## config.mk

```make
export PLATFORM = ihp-sg13g2
export DESIGN_NAME = itcm_inst_rsp_flat
export DESIGN_NICKNAME = d
export VERILOG_FILES = /design/src/rtl/drcp_pkg.sv /design/src/rtl/itcm_inst_rsp_if.sv /design/src/rtl/itcm_inst_rsp.sv /design/src/flat_wrapper.sv
export SDC_FILE = /design/constraint.sdc
export NUM_CORES = 1
export LEC_CHECK = 0
export BUFFER_PORTS_ARGS = -buffer_cell sg13g2_buf_2
export CAP_MARGIN = 40
export CORE_ASPECT_RATIO = 0.8
export CORE_MARGIN = 20
export CORE_UTILIZATION = 42
export DETAILED_ROUTE_END_ITERATION = 7
export GPL_ROUTABILITY_DRIVEN = 0
export PLACE_DENSITY_LB_ADDON = 0.1
export SLEW_MARGIN = 15
export SYNTH_ARGS = -nofsm -noshare
export SYNTH_HDL_FRONTEND = slang
export SYNTH_SLANG_ARGS = --single-unit
```

## constraint.sdc

```tcl
create_clock -name clk_i -period 2.09 [get_ports clk_i]
set_input_delay 0.1045 -clock clk_i [delete_from_list [all_inputs] [get_ports clk_i]]
set_output_delay 0.1045 -clock clk_i [all_outputs]
set_load 0.01 [all_outputs]
```

## src/rtl/drcp_pkg.sv

```systemverilog
// rtl/drcp_pkg.sv - shared ITCM types, address map and FSM state encoding
// Contents: ITCM_BASE/ITCM_SIZE/ITCM_END address map, ITCM_ADDR_W word-address width,
// inst_req_t/inst_ack_t fetch structs, itcm_rsp_state_t FSM enum, address helpers.
package drcp_pkg;

    localparam logic [31:0] ITCM_BASE   = 32'h0001_0000;
    localparam int unsigned ITCM_SIZE   = 65536;
    localparam logic [31:0] ITCM_END    = ITCM_BASE + 32'(ITCM_SIZE) - 32'd1;
    localparam int          ITCM_ADDR_W = $clog2(ITCM_SIZE / 4);

    typedef struct packed {
        logic        req;
        logic [31:0] addr;
    } inst_req_t;

    typedef struct packed {
        logic        ack;
        logic        error;
        logic [31:0] data;
    } inst_ack_t;

    typedef enum logic [1:0] {
        S_IDLE,
        S_WAIT,
        S_RESP,
        S_ERR
    } itcm_rsp_state_t;

    // Inside the ITCM window and word aligned.
    function automatic logic addr_legal(input logic [31:0] a);
        return (a >= ITCM_BASE) && (a <= ITCM_END) && (a[1:0] == 2'b00);
    endfunction

    // Byte address to SRAM word index, relative to the window base.
    function automatic logic [ITCM_ADDR_W-1:0] word_addr(input logic [31:0] a);
        return ITCM_ADDR_W'((a - ITCM_BASE) >> 2);
    endfunction

endpackage

```

## src/rtl/itcm_inst_rsp_if.sv

```systemverilog
// rtl/itcm_inst_rsp_if.sv - instruction fetch request/response bundle
// Signals: inst_req (core -> ITCM: level req + addr), inst_ack (ITCM -> core: ack pulse,
// error, data). Modports: master = core side, slave = ITCM responder side.
interface itcm_inst_rsp_if;
    import drcp_pkg::*;

    inst_req_t inst_req;
    inst_ack_t inst_ack;

    modport master (output inst_req, input inst_ack);
    modport slave  (input inst_req, output inst_ack);
endinterface

```

## src/rtl/itcm_inst_rsp.sv

```systemverilog
// rtl/itcm_inst_rsp.sv - ITCM fetch responder with program-loader write port
// Ports: clk_i, rst_ni (async, active-low); fetch (slave: inst_req in, inst_ack out);
// ld_we_i/ld_addr_i/ld_wdata_i loader write in, ld_gnt_o grant; sram_en_o/sram_we_o/
// sram_addr_o/sram_wdata_o SRAM command out, sram_rdata_i SRAM read data in.
module itcm_inst_rsp
    import drcp_pkg::*;
#(
    parameter int unsigned WAIT_CYCLES = 0
) (
    input  logic                   clk_i,
    input  logic                   rst_ni,
    itcm_inst_rsp_if.slave         fetch,
    input  logic                   ld_we_i,
    input  logic [31:0]            ld_addr_i,
    input  logic [31:0]            ld_wdata_i,
    output logic                   ld_gnt_o,
    output logic                   sram_en_o,
    output logic                   sram_we_o,
    output logic [ITCM_ADDR_W-1:0] sram_addr_o,
    output logic [31:0]            sram_wdata_o,
    input  logic [31:0]            sram_rdata_i
);
    localparam logic [2:0] WAIT_LAST = 3'((WAIT_CYCLES == 0) ? 0 : WAIT_CYCLES - 1);

    itcm_rsp_state_t state_q, state_d;
    logic [2:0]      cnt_q, cnt_d;
    logic            rd_pend_q;   // SRAM read issued last cycle; rdata valid now
    logic [31:0]     data_q;
    logic            gnt, en, we, use_ld;
    inst_ack_t       ack;

    always_comb begin
        state_d = state_q;
        cnt_d   = cnt_q;
        gnt     = 1'b0;
        en      = 1'b0;
        we      = 1'b0;
        use_ld  = 1'b0;
        case (state_q)
            S_IDLE: begin
                // Loader wins; a concurrent fetch simply waits in IDLE.
                if (ld_we_i) begin
                    gnt    = 1'b1;
                    use_ld = 1'b1;
                    if (addr_legal(ld_addr_i)) begin
                        en = 1'b1;
                        we = 1'b1;
                    end
                end else if (fetch.inst_req.req) begin
                    if (addr_legal(fetch.inst_req.addr)) begin
                        en      = 1'b1;
                        cnt_d   = 3'd0;
                        state_d = (WAIT_CYCLES == 0) ? S_RESP : S_WAIT;
                    end else begin
                        state_d = S_ERR;
                    end
                end
            end
            S_WAIT: begin
                if (cnt_q == WAIT_LAST) begin
                    state_d = S_RESP;
                end else begin
                    cnt_d = cnt_q + 3'd1;
                end
            end
            S_RESP, S_ERR: state_d = S_IDLE;
            default:       state_d = S_IDLE;
        endcase
    end

    // Reset must silence the SRAM/loader strobes even though IDLE would raise them.
    assign ld_gnt_o     = rst_ni & gnt;
    assign sram_en_o    = rst_ni & en;
    assign sram_we_o    = rst_ni & we;
    assign sram_addr_o  = word_addr(use_ld ? ld_addr_i : fetch.inst_req.addr);
    assign sram_wdata_o = ld_wdata_i;

    always_comb begin
        ack = '0;
        case (state_q)
            S_RESP: begin
                ack.ack  = 1'b1;
                // With no wait states the read lands in the RESP cycle itself.
                ack.data = rd_pend_q ? sram_rdata_i : data_q;
            end
            S_ERR: begin
                ack.ack   = 1'b1;
                ack.error = 1'b1;
            end
            default: ack = '0;
        endcase
    end

    assign fetch.inst_ack = ack;

    always_ff @(posedge clk_i or negedge rst_ni) begin
        if (!rst_ni) begin
            state_q   <= S_IDLE;
            cnt_q     <= 3'd0;
            rd_pend_q <= 1'b0;
            data_q    <= 32'd0;
        end else begin
            state_q   <= state_d;
            cnt_q     <= cnt_d;
            rd_pend_q <= en & ~we;
            if (rd_pend_q) begin
                data_q <= sram_rdata_i;
            end
        end
    end
endmodule

```

## src/flat_wrapper.sv

```systemverilog
// flat-port wrapper written by rule: the top's interface ports become plain ports
module itcm_inst_rsp_flat import drcp_pkg::*;
#(
    parameter int unsigned WAIT_CYCLES = 0
)
  (clk_i, rst_ni, ld_we_i, ld_addr_i, ld_wdata_i, ld_gnt_o, sram_en_o, sram_we_o, sram_addr_o, sram_wdata_o, sram_rdata_i, fetch_inst_req, fetch_inst_ack);
  itcm_inst_rsp_if fetch_i ();
  input  logic clk_i;
  input  logic rst_ni;
  input  logic ld_we_i;
  input  logic [31:0] ld_addr_i;
  input  logic [31:0] ld_wdata_i;
  output logic ld_gnt_o;
  output logic sram_en_o;
  output logic sram_we_o;
  output logic [ITCM_ADDR_W-1:0] sram_addr_o;
  output logic [31:0] sram_wdata_o;
  input  logic [31:0] sram_rdata_i;
  input wire logic [$bits(fetch_i.inst_req)-1:0] fetch_inst_req;
  output wire logic [$bits(fetch_i.inst_ack)-1:0] fetch_inst_ack;
  assign fetch_i.inst_req = fetch_inst_req;
  assign fetch_inst_ack = fetch_i.inst_ack;
  itcm_inst_rsp #(.WAIT_CYCLES(WAIT_CYCLES)) u_core (.clk_i(clk_i), .rst_ni(rst_ni), .fetch(fetch_i), .ld_we_i(ld_we_i), .ld_addr_i(ld_addr_i), .ld_wdata_i(ld_wdata_i), .ld_gnt_o(ld_gnt_o), .sram_en_o(sram_en_o), .sram_we_o(sram_we_o), .sram_addr_o(sram_addr_o), .sram_wdata_o(sram_wdata_o), .sram_rdata_i(sram_rdata_i));
endmodule
```

Word-level counts from Yosys, hierarchy flattened
Index checks and enable logic that the tools add are counted.
Widths: inputs -> output; s select.
{"block": "totals", "out_inout_bits": 83, "reg_bits": 38}
{"block": "classes", "eq_ne": 8, "n_reduce_logical": 12, "n_lt_le_gt_ge": 4, "n_mux": 24, "n_bitwise": 5, "n_addsub": 2}
{"operator": "$ge 32x17->1 const B", "count": 2}
{"operator": "$le 32x17->1 const B", "count": 2}
{"operator": "$mux 32", "count": 2}
{"operator": "$mux 16", "count": 1}
{"operator": "$sub 16x1->16 const B", "count": 1}
{"operator": "$mux 1", "count": 12}
{"operator": "$mux 3", "count": 4}
{"operator": "$logic_not 2->1", "count": 3}
{"operator": "$mux 2", "count": 3}
{"operator": "$ne 2x2->1 const B", "count": 3}
{"operator": "$pmux 2 s3", "count": 1}
{"operator": "$pmux 3 s2", "count": 1}
{"operator": "$reduce_and 5->1", "count": 1}
{"operator": "$and 1x1->1", "count": 4}
{"operator": "$eq 2x2->1 const B", "count": 2}
{"operator": "$logic_and 1x1->1", "count": 4}
{"operator": "$ne 2x1->1 const B", "count": 2}
{"operator": "$add 3x1->3 const B", "count": 1}
{"operator": "$logic_not 3->1", "count": 1}
{"operator": "$reduce_and 3->1", "count": 1}
{"operator": "$eq 2x1->1 const B", "count": 1}
{"operator": "$reduce_bool 2->1", "count": 1}
{"operator": "$reduce_or 2->1", "count": 1}
{"operator": "$not 1->1", "count": 1}

Logic depth before layout (Yosys ltp)
Gate-level depths: netlist (run 1).
{"block": "logic_depth", "word_depth": 8, "ltp_mapped": 4, "ltp_nobuf": 4}

Least setup slack after synthesis (run 1)
OpenSTA, ideal clock, no wires.
{"block": "synth_path", "kind": "flip-flop to output port", "startpoint": "register u_core.state_q[0]", "endpoint": "output sram_en_o", "path_buffers": 0, "slack_ns": 1.153, "stages_incl_launch_ff": 5, "t_arrival_ns": 0.833, "path_cell_list": "dfrbpq_1 -> nor2_1 -> nand2_2 -> nor4_1 -> a21o_1"}
{"block": "synth_between", "elab_chain_cells": 3}
{"item": "from (decl)", "line": "itcm_inst_rsp.sv:25", "text": "itcm_rsp_state_t state_q, state_d;"}
{"item": "from (signal assigned)", "line": "itcm_inst_rsp.sv:103", "text": "state_q <= state_d;"}
{"item": "$logic_not 2->1", "line": "itcm_inst_rsp.sv:39", "text": "case (state_q)"}
{"item": "$mux 1", "line": "itcm_inst_rsp.sv:39"}
{"item": "$and 1x1->1", "line": "itcm_inst_rsp.sv:73", "text": "assign sram_en_o = rst_ni & en;"}
{"item": "to (decl)", "line": "flat_wrapper.sv:14", "text": "output logic sram_en_o;"}
No other way between the ends.

Worst setup path in the final report (run 1)
{"block": "layout_path", "startpoint": "register u_core.state_q[1]", "endpoint": "output sram_addr_o[4]"}
{"block": "layout_between", "elab_chain_cells": 4}
{"item": "$logic_not 2->1", "line": "itcm_inst_rsp.sv:39"}
{"item": "$mux 1", "line": "itcm_inst_rsp.sv:39"}
{"item": "$mux 16", "line": "itcm_inst_rsp.sv:75", "text": "assign sram_addr_o = word_addr(use_ld ? ld_addr_i : fetch.inst_req.addr);"}
{"item": "$sub 16x1->16", "line": "drcp_pkg.sv:36", "text": "return ITCM_ADDR_W'((a - ITCM_BASE) >> 2);"}
{"item": "to (decl)", "line": "flat_wrapper.sv:16", "text": "output logic [ITCM_ADDR_W-1:0] sram_addr_o;"}
No other way between the ends.

==> results by group, run 1 <==
Power and ir drop
  • Max VDD drop: 2.425 mV
  • Total power: 1.759 mW
  • Power Density: 348.9 nW/µm²
  • Leakage: 236.9 nW

Timing
  • Final setup TNS: 0 ns
  • Fin crit share: 66.16%
  • Fmax: 723.2 MHz
  • Slew @ Worst Pin: 0.2251 ns
  • Max-fanout violation count: 0
  • Final-report setup violation count: 0
  • Min Hold Slack: 0.07992 ns
  • Final Hold Fails: 0
  • Fin crit period: 1.383 ns
  • Clock skew: 0.004332 ns
  • Relative slew slack: 91.02%
  • Final-report max-slew violation count: 0
  • RSZ-0062 raised after global routing: false

Floorplan
  • Rows: 21
  • Chip width: 145.3 µm
  • Placeable Area: 8344 µm²
  • Die area: 18,060 µm²
  • Die Ht: 124.3 µm
  • Initial Util: 44.66%
  • Io pins: 215
  • TAP cells: 0

Global routing
  • Grt peak-use layer: Metal2
  • GRT Util Overall: 7.213%
  • Largest net degree at the start of global routing: 9
  • Grt Metal2 use: 19.55%
  • Initial antenna violation count: 0
  • Vias in the first global route: 1,900
  • Metal4 usage: 0.5615%
  • Grt ovf: 0
  • First-pass GRT wire length: 14,030 µm
  • Metal3 GRT Util: 10.04%

Cells and area
  • Core Util, Final: 60.40%
  • Fraction of layout cells with a size suffix above 1: 48.37%
  • Nets@finish: 469
  • Non-Filler Instances: 337
  • Area Overhead vs Synth: 35.25%
  • N_diodes: 0
  • Fill count: 456

Hold path
  • Min-Delay Path Depth: 2
  • Hold Path Class: in2reg

Synthesis
  • Post-synthesis sequential area ratio: 49.95%
  • Syn Inst Count: 201
  • Ys Warns: 1
  • Mapped Nets: 333
  • Mapped Area: 3727 µm²
  • FF+latch count, synth: 38
  • Avg Synthesized Cell Area: 18.54 µm²
  • Unique cell type count in the Yosys netlist: 22

Critical path
  • Crit path DAT: 1.28 ns
  • Setup Crit Path Kind: reg2out
  • CP max FO: 8
  • Critical Path RT: 1.99 ns
  • CP Capture Type: output port
  • Worst setup SP type: register
  • FF-to-FF path depth: 3

Job
  • Max-capacitance violation count: 0

Place
  • Buffers on Ports: 150
  • DP HPWL: 8463 µm
  • Inst Count DP: 326

Detailed routing
  • Via/cell ratio: 5.309
  • DR vias: 1,789
  • First DRT Iteration DRCs: 72
  • Post-route DRC: 0
  • Wire length on Metal3: 3744 µm
  • Total wire length: 9739 µm
  • Mean routed wirelength per cell: 28.90 µm
  • Wire length on Metal2: 5769 µm
  • Final ANT Viol Nets: 0
  • Metal4 WL: 225 µm
  • TritonRoute pass-1 iters: 4

Clock network
  • Num CTS Buffers: 9
  • Setup Fix Bufs, Post-CTS: 0
  • Max Buffers Root-to-Sink: 2
  • Clock sinks: 38
  • Root Driver: buf_4
  • Hold_buf cts: 0
  • Worst skew pair latency: 0.23 ns
  • CTS resizes: 0
  • H-tree Lvls: 3
  • Worst-path clk slew: 0.04 ns
  • CTS tree: built

Outcome
  • Status: complete, no violations
==> kinds of logic after synthesis <==
kind of cell    count (synthesis)  share of synthesized area [%]
compound gates                  6                          1.558
xor+xnor                        2                         0.7790
buf+inv                        44                          8.617
flops                          38                          49.95
mux                            46                          22.40
simple gates                   65                          16.70
==> cell type report <==
| type | count | area [µm²] | share of cell area (%) |
|---|---|---|---|
| Sequential cell | 38 | 1862 | 36.93 |
| Multi-Input combinational cell | 119 | 1544 | 30.63 |
| Timing Repair Buffer | 166 | 1477 | 29.30 |
| Clock buffer | 9 | 130.6 | 2.592 |
| Inverter | 3 | 16.33 | 0.3240 |
| Clock inverter | 2 | 10.89 | 0.2160 |
==> final timing paths <==
path                                    from           endpoint  slack (ns)
max                        u_core.state_q[1]     sram_addr_o[4]        0.71
max in group asynchronous             rst_ni  u_core.data_q[20]        1.43
min in group asynchronous             rst_ni    u_core.cnt_q[0]        0.12
max reg2reg                 u_core.rd_pend_q   u_core.data_q[5]        1.12
min reg2reg                u_core.data_q[15]  u_core.data_q[15]        0.32
min                         sram_rdata_i[29]  u_core.data_q[29]        0.08
==> cell usage after synthesis (all sizes together) <==
library cell,n,area (µm²)
nor2b,2,18.14
and2,33,299.4
buf,41,304.8
nor4,8,108.9
or2,2,18.14
nand2,7,54.43
inv,3,16.33
dfrbpq,38,1862
xnor2,1,14.52
nor3,2,25.40
nand4,2,21.77
nand3b,1,12.70
nor2,5,36.29
o21ai,5,45.36
nand2b,3,27.22
xor2,1,14.52
a21o,1,12.70
mux2,46,834.6
==> critical path, cell delays in order, from the launching register on <==
cell and delay, ns:
dfrbpq_1 0.21, nor2_1 0.06, nand2_2 0.04, buf_1 0.19, buf_1 0.25, mux2_1 0.21, buf_2 0.09
==> placed cells by master, fill, tap and decap left out, drive strengths merged <==
cell    count
buf       175
xnor2       1
a21o        1
nand2b      3
nor2b       2
nand3b      1
inv         5
nand2       7
or2         2
nor2        5
o21ai       5
xor2        1
and2       33
dfrbpq     38
nor4        8
mux2       46
nor3        2
nand4       2
==> metrics by stage <==
| step | setup slack [ns] | cell area (µm²) |
|---|---|---|
| 2_1_floorplan | 1.153 | 3727 |
| 3_3_place_gp | 0.9699 | 4899 |
| 3_5_place_dp | 0.9444 | 4899 |
| 4_1_cts | 0.6856 | 5040 |
| 5_1_grt | 0.6006 | 5040 |
| 6_report | 0.7072 | 5040 |
==> layer usage <==
layer / part of all wire, % / up-vias
Metal1: - / 949
Metal2: 59 / 792
Metal3: 38 / 48
Metal4: 2.3 / 0
Metal5: 0 / -
==> sequential cells by signal (all words and copies together), names as in the netlist <==
| register | flops |
|---|---|
| u_core.data_q | 32 |
| u_core.cnt_q | 3 |
| u_core.state_q | 2 |
| u_core.rd_pend_q | 1 |
==> report_power, final <==
group,internal (mW),switching (mW),total (mW)
Clock,0.160,0.160,0.320
Sequential,1.04,0.0256,1.07
Combinational,0.197,0.174,0.371
Total,1.40,0.359,1.76
(Power assumes the default switching activity.)
==> run 2, diff against run 1 <==
--- a/config.mk
+++ b/config.mk
@@ -9,7 +9,7 @@
 export CAP_MARGIN = 40
 export CORE_ASPECT_RATIO = 0.8
 export CORE_MARGIN = 20
-export CORE_UTILIZATION = 42
+export CORE_UTILIZATION = 36
 export DETAILED_ROUTE_END_ITERATION = 7
 export GPL_ROUTABILITY_DRIVEN = 0
 export PLACE_DENSITY_LB_ADDON = 0.1
==> constraint.sdc (replaced) <==
create_clock -name clk_i -period 1.26 [get_ports clk_i]
set_input_delay 0.063 -clock clk_i [delete_from_list [all_inputs] [get_ports clk_i]]
set_output_delay 0.063 -clock clk_i [all_outputs]
set_load 0.01 [all_outputs]
==> run 2 against run 1 <==
  * Clock power rose by 68%
  * Sequential cell count did not move
  * Die area rose by 12%
  * Final cell count rose by 1.2%
  * Clock skew rose by 0.0026 ns
  * Core utilization fell by 8.7 points
  * Combinational power rose by 74%
  * Worst hold slack got worse by 0.044 ns
==> results by group, run 2 (synthesis gave the netlist of run 1 again) <==
Floorplan
  • Io pins: 215
  • Placeable Area: 9849 µm²
  • Rows: 23
  • Initial Util: 37.84%
  • Die Ht: 131.0 µm
  • Chip width: 153.8 µm
  • TAP cells: 0
  • Die area: 20,140 µm²

Clock network
  • Root Driver: buf_4
  • Clock sinks: 38
  • Max Buffers Root-to-Sink: 2
  • Hold_buf cts: 0
  • CTS tree: built
  • Num CTS Buffers: 9
  • Worst-path clk slew: 0.05 ns
  • H-tree Lvls: 3
  • Worst skew pair latency: 0.23 ns

Timing
  • Relative slew slack: 90.67%
  • Fin crit share: 90.70%
  • RSZ-0062 raised after global routing: false
  • Final setup TNS: 0 ns
  • Clock skew: 0.006922 ns
  • Fmax: 875.0 MHz
  • Final WS setup: 0.1171 ns
  • Fin crit period: 1.143 ns
  • Final Hold Fails: 0
  • Final-report max-slew violation count: 0
  • Slew @ Worst Pin: 0.2340 ns
  • Max-fanout violation count: 0
  • Final-report setup violation count: 0

Critical path
  • Setup Crit Path Kind: reg2out
  • CP max FO: 5
  • Worst path top cell family by delay: buffers and inverters
  • Buffers and inverters on the worst path: 2
  • Critical-path cell list: nor2_1 -> nand2_2 -> buf_1 -> mux2_1 -> buf_2
  • Worst path slowest cell: dfrbpq_1
  • Worst setup SP type: register
  • Max stage delay on crit path: 0.20 ns
  • CP Capture Type: output port
  • Crit path DAT: 1.08 ns
  • Critical Path RT: 1.20 ns

Cells and area
  • N_diodes: 0
  • Area Overhead vs Synth: 36.51%
  • Commonest non-fill, non-tap cell in the layout: buf_2
  • Nets@finish: 473
  • Fraction of layout cells with a size suffix above 1: 49.27%
  • Max reg flops: 32
  • Commonest cells after routing, fill and taps aside: buf_2 (154), mux2_1 (46), dfrbpq_1 (38)
  • Post-route cell area: 5088 µm²
  • Regs by FF count: u_core.data_q (32), u_core.cnt_q (3), u_core.state_q (2)
  • Non-Filler Instances: 341
  • Most flop-heavy register: u_core.data_q

Outcome
  • Status: complete, no violations

Power and ir drop
  • Max VDD drop: 9.802 mV
  • Power Density: 580.8 nW/µm²
  • Leakage: 326.4 nW

Global routing
  • Grt ovf: 0
  • GRT Util Overall: 7.082%
  • Largest net degree at the start of global routing: 9
  • Initial antenna violation count: 0
  • First-pass GRT wire length: 15,260 µm
  • Vias in the first global route: 2,106

Place
  • Pre-CTS setup slack: 0.2539 ns
  • Inst Count DP: 329
  • Buffers on Ports: 150
  • DP HPWL: 8954 µm
  • Cell Area, Placed: 4921 µm²

Detailed routing
  • Via/cell ratio: 5.226
  • Final ANT Viol Nets: 0
  • Mean routed wirelength per cell: 30.43 µm
  • First DRT Iteration DRCs: 56
  • Post-route DRC: 0
  • Total wire length: 10,380 µm
  • TritonRoute pass-1 iters: 4
  • DR vias: 1,782

Hold path
  • Hold Path Class: in2reg

Job
  • Max-capacitance violation count: 0
==> run 2: cell types whose count changed in the layout (fill, tap and decap cells not counted) <==
cell | before | now
buf_2 | 150 | 154
nor4_1 | 6 | 5
nor4_2 | 2 | 3
==> run 2: where the power goes <==
part | internal [mW] | total [mW] | switching [mW]
Clock | 0.266 | 0.537 | 0.270
Sequential | 1.73 | 1.77 | 0.0425
Combinational | 0.341 | 0.647 | 0.306
Total | 2.34 | 2.95 | 0.619
==> run 2: final timing paths <==
kind                                   start           endpoint  slack [ns]  cells after the start
setup / recovery           u_core.state_q[0]     sram_addr_o[2]        0.12                      5
hold / removal               sram_rdata_i[7]   u_core.data_q[7]        0.04                      2
setup reg to reg           u_core.state_q[0]    u_core.cnt_q[0]        0.34                      5
hold reg to reg              u_core.cnt_q[2]    u_core.cnt_q[2]        0.32                      2
max in group asynchronous             rst_ni  u_core.data_q[11]        0.70                      3
min in group asynchronous             rst_ni  u_core.data_q[20]        0.06                      1
==> run 2: layer usage <==
metal   GRT usage, %  share of wire, %  routed length (µm)
Metal2         13.27                40                4180
Metal3         14.43                58                6042
Metal4        0.4289               1.5                 153
Metal5             0                 0                   0
==> run 2: what timing repair did <==
| action | 4_1_cts | 5_1_grt |
|---|---|---|
| endpoints found under the setup margin | 0 | 28 |
| setup buffers | 0 | 1 |
| resized for setup | 0 | 5 |
==> run 2: area by class of cell <==
type / instances / area (µm²)
repair buffers: 170 / 1513
multi-input cells: 119 / 1555
fillers: 589 / 4761
clock buffers: 9 / 130.6
inverters: 3 / 16.33
clock inverters: 2 / 10.89
flip-flops and latches: 38 / 1862
==> run 2: through the flow <==
stage | utilization [%] | hold slack (ns) | power, mW
after floorplan | - | 0.1600 | 2.167
after global placement | 49.96 | 0.1260 | 2.435
after detailed placement | 49.96 | 0.1260 | 2.436
after CTS | 51.40 | 0.02851 | 2.966
after global routing | 51.66 | 0.02267 | 3.080
final | 51.66 | 0.03620 | 2.955
==> run 2: worst register-to-register path, stage by stage (launching register included) <==
cell	delay (ns)
dfrbpq_1	0.20
nor2_1	0.12
nand3b_1	0.17
nor3_2	0.11
buf_1	0.14
o21ai_1	0.08
